File: src/rtl/id_ex_stage.sv
// id_ex_stage: ID/EX pipeline register with load-use stall, flush/hold control and bubble counter
module id_ex_stage #(
  parameter int DW    = 32,
  parameter int CNT_W = 16
) (
  input  logic             clk,
  input  logic             rst_n,
  input  logic             id_valid,
  input  logic [1:0]       id_ALUSrc,
  input  logic [1:0]       id_MemtoReg,
  input  logic [1:0]       id_NPCOp,
  input  logic [1:0]       id_RegDst,
  input  logic             id_RegWrite,
  input  logic             id_MemRead,
  input  logic             id_MemWrite,
  input  logic [4:0]       id_ALUOp,
  input  logic [DW-1:0]    id_pc4,
  input  logic [DW-1:0]    id_rd1,
  input  logic [DW-1:0]    id_rd2,
  input  logic [DW-1:0]    id_imm,
  input  logic [4:0]       id_rs,
  input  logic [4:0]       id_rt,
  input  logic [4:0]       id_rd,
  input  logic [4:0]       id_shamt,
  input  logic             flush_i,
  input  logic             hold_i,
  output logic             ex_valid,
  output logic [1:0]       ex_ALUSrc,
  output logic [1:0]       ex_MemtoReg,
  output logic [1:0]       ex_NPCOp,
  output logic [1:0]       ex_RegDst,
  output logic             ex_RegWrite,
  output logic             ex_MemRead,
  output logic             ex_MemWrite,
  output logic [4:0]       ex_ALUOp,
  output logic [DW-1:0]    ex_pc4,
  output logic [DW-1:0]    ex_rd1,
  output logic [DW-1:0]    ex_rd2,
  output logic [DW-1:0]    ex_imm,
  output logic [4:0]       ex_rs,
  output logic [4:0]       ex_rt,
  output logic [4:0]       ex_rd,
  output logic [4:0]       ex_shamt,
  output logic             stall_o,
  output logic [CNT_W-1:0] bubble_cnt
);
  typedef struct packed {
    logic          valid;
    logic [1:0]    alusrc;
    logic [1:0]    memtoreg;
    logic [1:0]    npcop;
    logic [1:0]    regdst;
    logic          regwrite;
    logic          memread;
    logic          memwrite;
    logic [4:0]    aluop;
    logic [DW-1:0] pc4;
    logic [DW-1:0] rd1;
    logic [DW-1:0] rd2;
    logic [DW-1:0] imm;
    logic [4:0]    rs;
    logic [4:0]    rt;
    logic [4:0]    rd;
    logic [4:0]    shamt;
  } ex_t;
  ex_t              r_ex;
  ex_t              w_id;
  logic [CNT_W-1:0] r_cnt;
  logic             w_load_use;
  logic             w_bubble;
  // Gather ID fields; don't-care decoder controls have unknown bits forced to 0
  always_comb begin
    w_id = {id_valid, id_ALUSrc, id_MemtoReg, id_NPCOp, id_RegDst, id_RegWrite, id_MemRead,
            id_MemWrite, id_ALUOp, id_pc4, id_rd1, id_rd2, id_imm, id_rs, id_rt, id_rd, id_shamt};
    for (int i = 0; i < 2; i++) begin
      w_id.alusrc[i]   = (id_ALUSrc[i] === 1'b1);
      w_id.memtoreg[i] = (id_MemtoReg[i] === 1'b1);
      w_id.regdst[i]   = (id_RegDst[i] === 1'b1);
    end
    for (int i = 0; i < 5; i++) w_id.aluop[i] = (id_ALUOp[i] === 1'b1);
  end
  assign w_load_use = r_ex.valid & r_ex.memread & (r_ex.rt != 5'd0) & id_valid &
                      ((r_ex.rt == id_rs) | (r_ex.rt == id_rt));
  assign stall_o    = w_load_use | hold_i;
  assign w_bubble   = flush_i | (~hold_i & w_load_use);
  // Pipeline register: flush > hold > load-use bubble > load (invalid ID loads a bubble)
  always_ff @(posedge clk or negedge rst_n) begin
    if (!rst_n) r_ex <= '0;
    else if (w_bubble || (!hold_i && !id_valid)) r_ex <= '0;
    else if (!hold_i) r_ex <= w_id;
  end
  // Saturating count of inserted bubbles (flush or load-use)
  always_ff @(posedge clk or negedge rst_n) begin
    if (!rst_n) r_cnt <= '0;
    else if (w_bubble && r_cnt != '1) r_cnt <= r_cnt + 1'b1;
  end
  assign ex_valid    = r_ex.valid;
  assign ex_ALUSrc   = r_ex.alusrc;
  assign ex_MemtoReg = r_ex.memtoreg;
  assign ex_NPCOp    = r_ex.npcop;
  assign ex_RegDst   = r_ex.regdst;
  assign ex_RegWrite = r_ex.regwrite;
  assign ex_MemRead  = r_ex.memread;
  assign ex_MemWrite = r_ex.memwrite;
  assign ex_ALUOp    = r_ex.aluop;
  assign ex_pc4      = r_ex.pc4;
  assign ex_rd1      = r_ex.rd1;
  assign ex_rd2      = r_ex.rd2;
  assign ex_imm      = r_ex.imm;
  assign ex_rs       = r_ex.rs;
  assign ex_rt       = r_ex.rt;
  assign ex_rd       = r_ex.rd;
  assign ex_shamt    = r_ex.shamt;
  assign bubble_cnt  = r_cnt;
endmodule

File: config.mk
export PLATFORM = asap7
export DESIGN_NAME = id_ex_stage
export DESIGN_NICKNAME = d
export VERILOG_FILES = /design/src/rtl/id_ex_stage.sv
export SDC_FILE = /design/constraint.sdc
export NUM_CORES = 1
export LEC_CHECK = 0
export ABC_AREA = 1
export BUFFER_PORTS_ARGS = -buffer_cell BUFx2_ASAP7_75t_R
export CORE_MARGIN = 3
export CORE_UTILIZATION = 57
export CORNER = BC
export CTS_CLUSTER_SIZE = 25
export DETAILED_ROUTE_END_ITERATION = 8
export PLACE_DENSITY = 0.88
export SETUP_SLACK_MARGIN = 30.0
export SYNTH_ARGS = -nofsm -noshare
export SYNTH_HDL_FRONTEND = slang
export SYNTH_SLANG_ARGS = --single-unit
File: constraint.sdc
# times in ps, capacitances in fF
create_clock -name clk -period 626 [get_ports clk]
set_input_delay 31.3 -clock clk [delete_from_list [all_inputs] [get_ports clk]]
set_output_delay 31.3 -clock clk [all_outputs]
set_load 10 [all_outputs]
==> metrics.yaml, run 1 <==
worst_pin_slew_ps: 296
avgRoutedWirePerCell_um: 2.56
tns_ps: 0
grt_pass1_wl_um: 6960
pre_cts_slack_ps: 292
max_freq_ghz: 2.80
rsz0062_at_grt: "false"
power.switching_uw: 393
grt_max_degree: 91
setup_viol: 0
ant_nets: 0
ys_ff_latch: 181
htreeDepth: 4
clk_latency_ps: 65
p_clk_share_pct: 37.7
postCtsSetupBuffers: 0
design_area_um2: 200
finalCoreUtilization_pct: 85.6
viasPerCell: 6.41
synth_cell_types: 23
finClkSkew_ps: 5.06
cp-start-kind: "flip-flop"
drive_above_1_share_pct: 41.3
fin_ws_ps: 269
cts_tree: "built"
final-max-slew-violation-count: 0
path_max_fanout: 87
die_w_um: 21.5
core_region_area_um2: 234
cts_resized: 0
grt_overflow_total: 0
ys_seq_area_share_pct: 50.0
synthTopCellsByArea: "DFFASRHQNx1 (50%), OAI21x1 (17%), NAND2x1 (11%)"
fin_crit_sh_pct: 57.0
route.detailed.drc: 0
clockRootBuffer: "BUFx4"
cts_max_path_buffers: 2
nFillCells: 695
die_height_um: 21.5
io_buffers: 350
grt_usage_pct: 12.2
synth_top_area_share_pct: 50.0
place_congestion: 0.547
die_area_um2: 463
cts.sinks: 181
required_ps: 672
min_path_type: "primary input to flip-flop"
cap_violations: 0
vdd_ir_drop_max_v: 0.00251
drt_iter0_drc: 336
slew_headroom_pct: 7.39
synthCells: 1008
status: "complete, no violations"
synth_area_um2: 137
fin_crit_ps: 357
yosysWarnings: 1
syn_avg_cell_area_um2: 0.136
cts.clk_slew.worst_paths_ps: 17
power.internal_uw: 574
cts_buffers: 17
p_seq_share_pct: 31.3
power_density_nw_per_um2: 4840
worstPathArrival_ps: 403
static-leakage-power_uw: 0.0944
num_antenna_cells: 0
placed_cell_area_um2: 168
hold_viol_final: 0
p_comb_share_pct: 31.0
p_sw_share_pct: 40.7
crit_type: "flip-flop to flip-flop"
synth_top_area_cell: "DFFASRHQNx1"
wirelength_um: 5130
start_util_pct: 58.7
cp-end-kind: "flip-flop"
rows: 56
area_growth_pct: 45.6
io_pins: 351
first_global_vias: 12000
fin_nets: 2045
firstDrtPassIters: 4
hpwl_um: 2990
via_count: 12800
per-stage QoR:
stage | hold WS (ps) | total power (uW) | std cells
2_1_floorplan | 14.4 | 487 | 1188
3_3_place_gp | 38.2 | 545 | 1615
3_5_place_dp | 38.7 | 548 | 1615
4_1_cts | -17.2 | 951 | 1977
5_1_grt | 0.379 | 986 | 2000
6_report | 1.11 | 967 | 2000
final timing paths:
kind	depth (start not counted)	slack [ps]	from	to
setup / recovery	7	269	ex_rt[0]	ex_imm[15]
hold / removal	5	1	id_rd1[19]	ex_rd1[19]
setup reg to reg	7	269	ex_rt[0]	ex_imm[15]
hold reg to reg	1	39	ex_valid	ex_valid
max in group asynchronous	3	459	rst_n	ex_rd1[25]
min in group asynchronous	2	7	rst_n	ex_rd1[13]
Yosys cell counts:
master and number:
AOI21x1 3, BUFx3 2, BUFx2 18, BUFx4f 1, OAI21x1 195, OR3x1 2, AND3x1 3, NAND3x1 3
NOR2x1 14, XNOR2x1 2, INVx2 7, OR4x1 1, INVx1 344, BUFx12f 18, NAND2x2 2, TIEHIx1 1
DFFASRHQNx1 181, NAND2x1 178, AO21x1 1, BUFx6f 2, NOR3x1 2, XNOR2x2 7, XOR2x2 21
cell usage in the layout, fill, tap and decap left out, types with 2 or more instances in the layout:
cell | synthesis | routed
CKINVDCx6p67 | 0 | 4
INVx2 | 7 | 7
XOR2x2 | 21 | 21
INVx4 | 0 | 3
NAND2x2 | 2 | 2
TIEHIx1 | 1 | 181
NAND3x1 | 3 | 3
AOI21x1 | 3 | 3
DFFASRHQNx1 | 181 | 181
XNOR2x1 | 2 | 2
OAI21x1 | 195 | 195
AND3x1 | 3 | 3
BUFx6f | 2 | 2
NOR2x1 | 14 | 13
INVx5 | 0 | 4
BUFx2 | 18 | 704
NOR3x1 | 2 | 2
XNOR2x2 | 7 | 7
NAND2x1 | 178 | 178
INVx1 | 344 | 344
BUFx10 | 0 | 16
BUFx3 | 2 | 5
layout make-up:
type                       instances  area [um2]  share of cell area [%]
clock inverter                    12        2.39                    1.20
clock buffer                      19        3.62                    1.81
timing repair buffer             710        52.0                    26.0
multi-input combinational        434        46.6                    23.3
sequential                       181        68.6                    34.3
inverter                         351        15.5                    7.74
tie                              181        7.92                    3.96
tap                              112        3.27                    1.63
power by group through the flow:
stage | combinational, uW | clock (uW) | sequential (uW)
final | 300 | 365 | 303
after global routing | 308 | 375 | 303
after CTS | 286 | 363 | 302
after detailed placement | 240 | 0 | 308
after global placement | 238 | 0 | 308
after floorplan | 181 | 0 | 306
flip-flops by register name, summed over array words and instances (netlist names):
register and cells:
ex_shamt 5, ex_imm 32, ex_RegWrite 1, bubble_cnt 16
ex_rd1 32, ex_pc4 32, ex_rt 5, ex_rd2 32
ex_valid 1, ex_RegDst 2, ex_MemWrite 1, ex_NPCOp 2
ex_ALUSrc 2, ex_rs 5, ex_rd 5, ex_MemtoReg 2
ex_MemRead 1, ex_ALUOp 5
timing repair:
action                                  4_1_cts  5_1_grt
endpoints found under the hold margin       164       28
hold buffers                                331       23
endpoints found under the setup margin        0        0
critical path, cell delays in order (launching register included):
cell and delay, ps:
DFFASRHQNx1 65, XNOR2x1 26, NOR2x1 12, NAND3x1 12
AOI21x1 13, OR3x4 95, BUFx3 66, OAI21x1 20
routing by layer:
metal / up-vias / track usage [%] / wire length (um)
M7: - / 0 / 0
M5: 2 / 5.48 / 408
M3: 1464 / 26.1 / 2630
M1: 4405 / - / -
M6: 0 / 0 / 0
M2: 6635 / 21.1 / 1240
M4: 305 / 6.79 / 850
cells by family (layout without fill, tap and decap cells):
family / count (synthesis) / after routing / synth area share (%)
buf+inv: 392 / 1092 / 16.1
simple gates: 205 / 205 / 13.4
flops: 181 / 181 / 50.0
other cells: 1 / 181 / 0.0319
xor+xnor: 30 / 30 / 3.53
compound gates: 199 / 199 / 16.9
No activity file was read; power rests on OpenSTA's default activity.
==> run 2, diff against run 1 <==
--- a/config.mk
+++ b/config.mk
@@ -8,11 +8,11 @@
 export ABC_AREA = 1
 export BUFFER_PORTS_ARGS = -buffer_cell BUFx2_ASAP7_75t_R
 export CORE_MARGIN = 3
-export CORE_UTILIZATION = 57
+export CORE_UTILIZATION = 47
 export CORNER = BC
 export CTS_CLUSTER_SIZE = 25
 export DETAILED_ROUTE_END_ITERATION = 8
-export PLACE_DENSITY = 0.88
+export PLACE_DENSITY = 0.78
 export SETUP_SLACK_MARGIN = 30.0
 export SYNTH_ARGS = -nofsm -noshare
 export SYNTH_HDL_FRONTEND = slang
==> constraint.sdc (replaced) <==
# times in ps, capacitances in fF
create_clock -name clk -period 325 [get_ports clk]
set_input_delay 16.25 -clock clk [delete_from_list [all_inputs] [get_ports clk]]
set_output_delay 16.25 -clock clk [all_outputs]
set_load 10 [all_outputs]
==> run 2 against run 1 <==
Compared with the run above: die area rose by 15%; hold slack improved by 2.5 ps; clock power rose by 100%; sequential share of layout area fell by 3.6 points; utilization fell by 7.3 points; clock skew rose by 0.19 ps; critical path depth rose by 1; total power rose by 100%; sequential power rose by 92%; wire length rose by 3.0%.
==> metrics.yaml, run 2 (synthesized netlist as in run 1, its figures left out) <==
status: "complete, no violations"
setup_viol: 0  # unchanged
worst_pin_slew_ps: 205  # -91.6 ps
htreeDepth: 4  # unchanged
power_uw: 1970  # +100%
cts.clk_slew.worst_paths_ps: 14  # -2 ps
final_common_cell: "BUFx2"
cp-end-kind: "flip-flop"
grt_overflow_total: 0  # unchanged
clockRootBuffer: "BUFx4"
viasPerCell: 5.89  # -8.1%
fin_crit_sh_pct: 88.2  # +31 points
place_congestion: 0.559  # +2.2%
cts_max_path_buffers: 2  # unchanged
path_max_fanout: 33  # -62%
hold_viol_final: 0  # unchanged
firstDrtPassIters: 4  # unchanged
drive_above_1_share_pct: 49.6  # +8.3 points
postCtsSetupBuffers: 0  # unchanged
final_cell_mix: "BUFx2 (1008), INVx1 (344), OAI21x1 (195)"
worstPathArrival_ps: 338  # -65 ps
area_growth_pct: 62.4
io_buffers: 350  # unchanged
fin_crit_ps: 287  # -69.9 ps
power_density_nw_per_um2: 8830  # +82%
cap_violations: 0  # unchanged
cp-start-kind: "flip-flop"
vdd_ir_drop_max_v: 0.00414  # +65%
die_w_um: 23.1  # +7.3%
route.detailed.drc: 0  # unchanged
clk_latency_ps: 65  # about the same
rows: 62  # +11%
ant_nets: 0  # unchanged
min_path_type: "primary input to flip-flop"
tns_ps: 0  # unchanged
core_region_area_um2: 285  # +22%
cts_buffers: 17  # unchanged
start_util_pct: 48.2  # -11 points
drt_iter0_drc: 193  # -43%
grt_usage_pct: 9.89  # -2.3 points
die_area_um2: 533  # +15%
fin_nets: 2356  # +15%
slew_headroom_pct: 36.0  # +29 points
grt_max_degree: 75  # -18%
required_ps: 376  # -296 ps
first_global_vias: 11600  # -3.3%
hpwl_um: 3040  # +1.7%
nFillCells: 969  # +39%
max_freq_ghz: 3.49  # +24%
io_pins: 351  # unchanged
num_antenna_cells: 0  # unchanged
via_count: 13700  # +6.8%
crit_type: "flip-flop to flip-flop"
die_height_um: 23.1  # +7.3%
avgRoutedWirePerCell_um: 2.27  # -11%
static-leakage-power_uw: 0.112  # +19%
final-max-slew-violation-count: 0  # unchanged
cts_hold_buffers: 336  # +1.5%
wirelength_um: 5280  # +3.0%
cts.sinks: 181  # unchanged
grt_pass1_wl_um: 6520  # -6.3%
rsz0062_at_grt: "false"
cts_resized: 0  # unchanged
cts_tree: "built"
finClkSkew_ps: 5.25  # +0.189 ps
-- run 2: cell count changes in the layout (fill, tap and decap cells not counted), sizes merged --
cell / delta
BUF: +317
CKINVDC: -4
INV: -1
-- run 2: final cells by class --
| cell class | instances | area [um2] | area share, % |
|---|---|---|---|
| well taps | 124 | 3.62 | 1.62 |
| clock buffers | 25 | 4.64 | 2.08 |
| multi-input cells | 434 | 46.6 | 20.9 |
| flip-flops and latches | 181 | 68.6 | 30.8 |
| inverters | 351 | 15.5 | 6.94 |
| clock inverters | 7 | 0.889 | 0.399 |
| tie cells | 181 | 7.92 | 3.55 |
| repair buffers | 1021 | 75.1 | 33.7 |
-- run 2: routing by layer --
layer | up-vias | GRT usage (%) | wire (um)
M1 | 5027 | - | -
M2 | 7094 | 17.4 | 1390
M3 | 1291 | 20.0 | 2710
M4 | 259 | 5.76 | 777
M5 | 8 | 5.53 | 402
M6 | 6 | 0 | 0
M7 | - | 0 | 0
-- run 2: worst paths after layout --
| kind | depth (start not counted) | to | start | slack (ps) |
|---|---|---|---|---|
| max | 8 | ex_rd2[6] | ex_rt[0] | 38 |
| min | 5 | bubble_cnt[15] | hold_i | 4 |
| max reg2reg | 8 | ex_rd2[6] | ex_rt[0] | 38 |
| min reg2reg | 1 | ex_valid | ex_valid | 40 |
| max in group asynchronous | 5 | ex_rd2[5] | rst_n | 258 |
| min in group asynchronous | 5 | ex_rd1[5] | rst_n | 7 |
-- run 2: power breakdown --
group	internal [uW]	total, uW	switching (uW)
Combinational	260	644	384
Sequential	558	582	24.4
Clock	407	741	335
Total	1220	1970	743
-- run 2: metrics by stage --
step                cell area, um2  cells  utilization, %  hold WS (ps)  worst slack [ps]
CTS                            199   2004            70.1         -38.9              47.6
global placement               169   1636            59.5          29.2              67.2
floorplan                      145   1188               -        -0.653               102
finish                         223   2324            78.3          3.58              38.2
detailed placement             169   1636            59.5          29.5              63.0
global route                   223   2324            78.3          1.41              32.5
-- run 2: critical path, stage by stage, from the launching register on --
cell and delay [ps]:
DFFASRHQNx1 64, XNOR2x1 25, NOR2x1 13, NAND3x1 13, AOI21x1 13, OR3x4 64
BUFx6f 34, OAI21x1 15, BUFx2 16
==> run 3, diff against run 2 <==
--- a/config.mk
+++ b/config.mk
@@ -7,6 +7,7 @@
 export LEC_CHECK = 0
 export ABC_AREA = 1
 export BUFFER_PORTS_ARGS = -buffer_cell BUFx2_ASAP7_75t_R
+export CORE_ASPECT_RATIO = 0.7
 export CORE_MARGIN = 3
 export CORE_UTILIZATION = 47
 export CORNER = BC
==> run 3 against run 2 <==
Compared with the run above: the run now ends with max-slew violations unresolved; sequential share of layout area up 0.13 points; via count up 1.5%; clock-buffer cell count up 2; hold slack worse by 0.77 ps; maximum frequency up 0.32%; clock power up 2.8%; critical path type unchanged; critical endpoint is now ex_rd1[29]; largest cell class unchanged.
==> metrics.yaml, run 3 (synthesized netlist as in run 1, its figures left out) <==
status: "finished with violations"
violations: "max-slew violations"
final-max-slew-violation-count: 37  # +37
drt_iter0_drc: 315  # +63%
grt_max_degree: 92  # +23%
crit_type: "flip-flop to flip-flop"
io_pins: 351  # unchanged
clockRootBuffer: "BUFx4"
grt_overflow_total: 0  # unchanged
ff_latch_area_um2: 68.6  # unchanged
final_common_cell: "BUFx2"
grt_usage_pct: 9.94  # +0.046 points
wirelength_um: 5390  # +2.1%
static-leakage-power_uw: 0.112  # -0.28%
final_cell_count_no_fill: 2302  # -0.95%
vdd_ir_drop_max_v: 0.00399  # -3.5%
pre_cts_slack_ps: 73.6  # +10.5 ps
max_freq_ghz: 3.50  # +0.32%
die_area_um2: 536  # +0.61%
min_delay_path_depth: 6  # +1
rsz0062_at_grt: "false"
die_height_um: 20.3  # -12%
drive_above_1_share_pct: 49.6  # about the same
hold_viol_final: 0  # unchanged
cts_buffers: 17  # unchanged
cts_resized: 0  # unchanged
ant_nets: 0  # unchanged
cts_max_path_buffers: 2  # unchanged
clk_latency_ps: 66  # about the same
htreeDepth: 4  # unchanged
fin_nets: 2355  # -0.042%
grt_pass1_wl_um: 6560  # +0.61%
reg2regPathDepth: 8  # unchanged
fin_crit_ps: 286  # -0.915 ps
required_ps: 374  # -3 ps
multi_input_area_um2: 46.6  # unchanged
firstDrtPassIters: 4  # unchanged
core_region_area_um2: 286  # +0.38%
via_count: 13900  # +1.5%
area_growth_pct: 61.7
num_antenna_cells: 0  # unchanged
cts.clk_slew.worst_paths_ps: 13  # about the same
worstPathArrival_ps: 335  # -4 ps
fin_crit_sh_pct: 88.0  # -0.28 points
tns_ps: 0  # unchanged
fin_ws_ps: 39.1  # +0.915 ps
post-place-cells: 1615  # -1.3%
power_density_nw_per_um2: 8980  # +1.7%
path_max_fanout: 39  # +18%
cp-end-kind: "flip-flop"
postCtsSetupBuffers: 0  # unchanged
io_buffers: 350  # unchanged
finClkSkew_ps: 6.15  # +0.897 ps
viasPerCell: 6.03  # +2.5%
avgRoutedWirePerCell_um: 2.34  # +3.1%
rows: 52  # -16%
slew_headroom_pct: -17.3  # -53 points
cts_hold_buffers: 332  # -1.2%
hpwl_um: 2990  # -1.7%
cts.sinks: 181  # unchanged
cap_violations: 0  # unchanged
setup_viol: 0  # unchanged
first_global_vias: 11400  # -1.4%
worst_pin_slew_ps: 375  # +170 ps
final_cell_mix: "BUFx2 (1009), INVx1 (344), OAI21x1 (195)"
cp-start-kind: "flip-flop"
die_w_um: 26.4  # +14%
place_congestion: 0.552  # -1.2%
nFillCells: 1013  # +4.5%
route.detailed.drc: 0  # unchanged
min_path_type: "primary input to flip-flop"
cts_tree: "built"
start_util_pct: 48.0  # -0.18 points
run 3: final cells by class:
type | count | share of cell area (%)
inverters | 351 | 6.96
multi-input cells | 434 | 21.0
repair buffers | 1020 | 33.8
tie cells | 181 | 3.57
clock inverters | 4 | 0.171
well taps | 104 | 1.37
flip-flops and latches | 181 | 30.9
clock buffers | 27 | 2.25
run 3: stage by stage:
stage,utilization (%),total power (uW),area (um2),hold WS (ps)
floorplan,-,938,145,-0.653
global placement,59.0,1050,169,29.2
detailed placement,59.0,1060,169,29.4
CTS,69.4,1880,198,-40.3
global route,77.6,2040,222,-0.429
finish,77.6,1990,222,2.81
run 3: final timing paths:
kind	to	slack (ps)	from
min	ex_rs[2]	3	id_rs[2]
min in group asynchronous	bubble_cnt[3]	9	rst_n
max in group asynchronous	ex_rd2[19]	202	rst_n
max	ex_rd1[29]	39	ex_rt[0]
max reg2reg	ex_rd1[29]	39	ex_rt[0]
min reg2reg	ex_valid	39	ex_valid
run 3: power breakdown:
| part | internal [uW] | total (uW) | switching [uW] |
|---|---|---|---|
| sequential | 558 | 584 | 25.6 |
| combinational | 261 | 646 | 385 |
| clock | 432 | 762 | 331 |
run 3: metal layers:
layer	GRT usage (%)	share of wire [%]	vias up	wire, um
M7	0	0	-	0
M6	0	0	0	0
M5	6.16	9.2	0	494
M4	5.66	14	314	748
M3	20.3	52	1286	2780
M2	16.8	25	7267	1360
M1	-	-	5024	-
run 3: critical path: stages, from the launching register on:
cell and delay (ps):
DFFASRHQNx1 64, XNOR2x1 25, NOR2x1 13, NAND3x1 12, AOI21x1 13, OR3x4 52
BUFx6f 34, OAI21x1 19, BUFx2 17
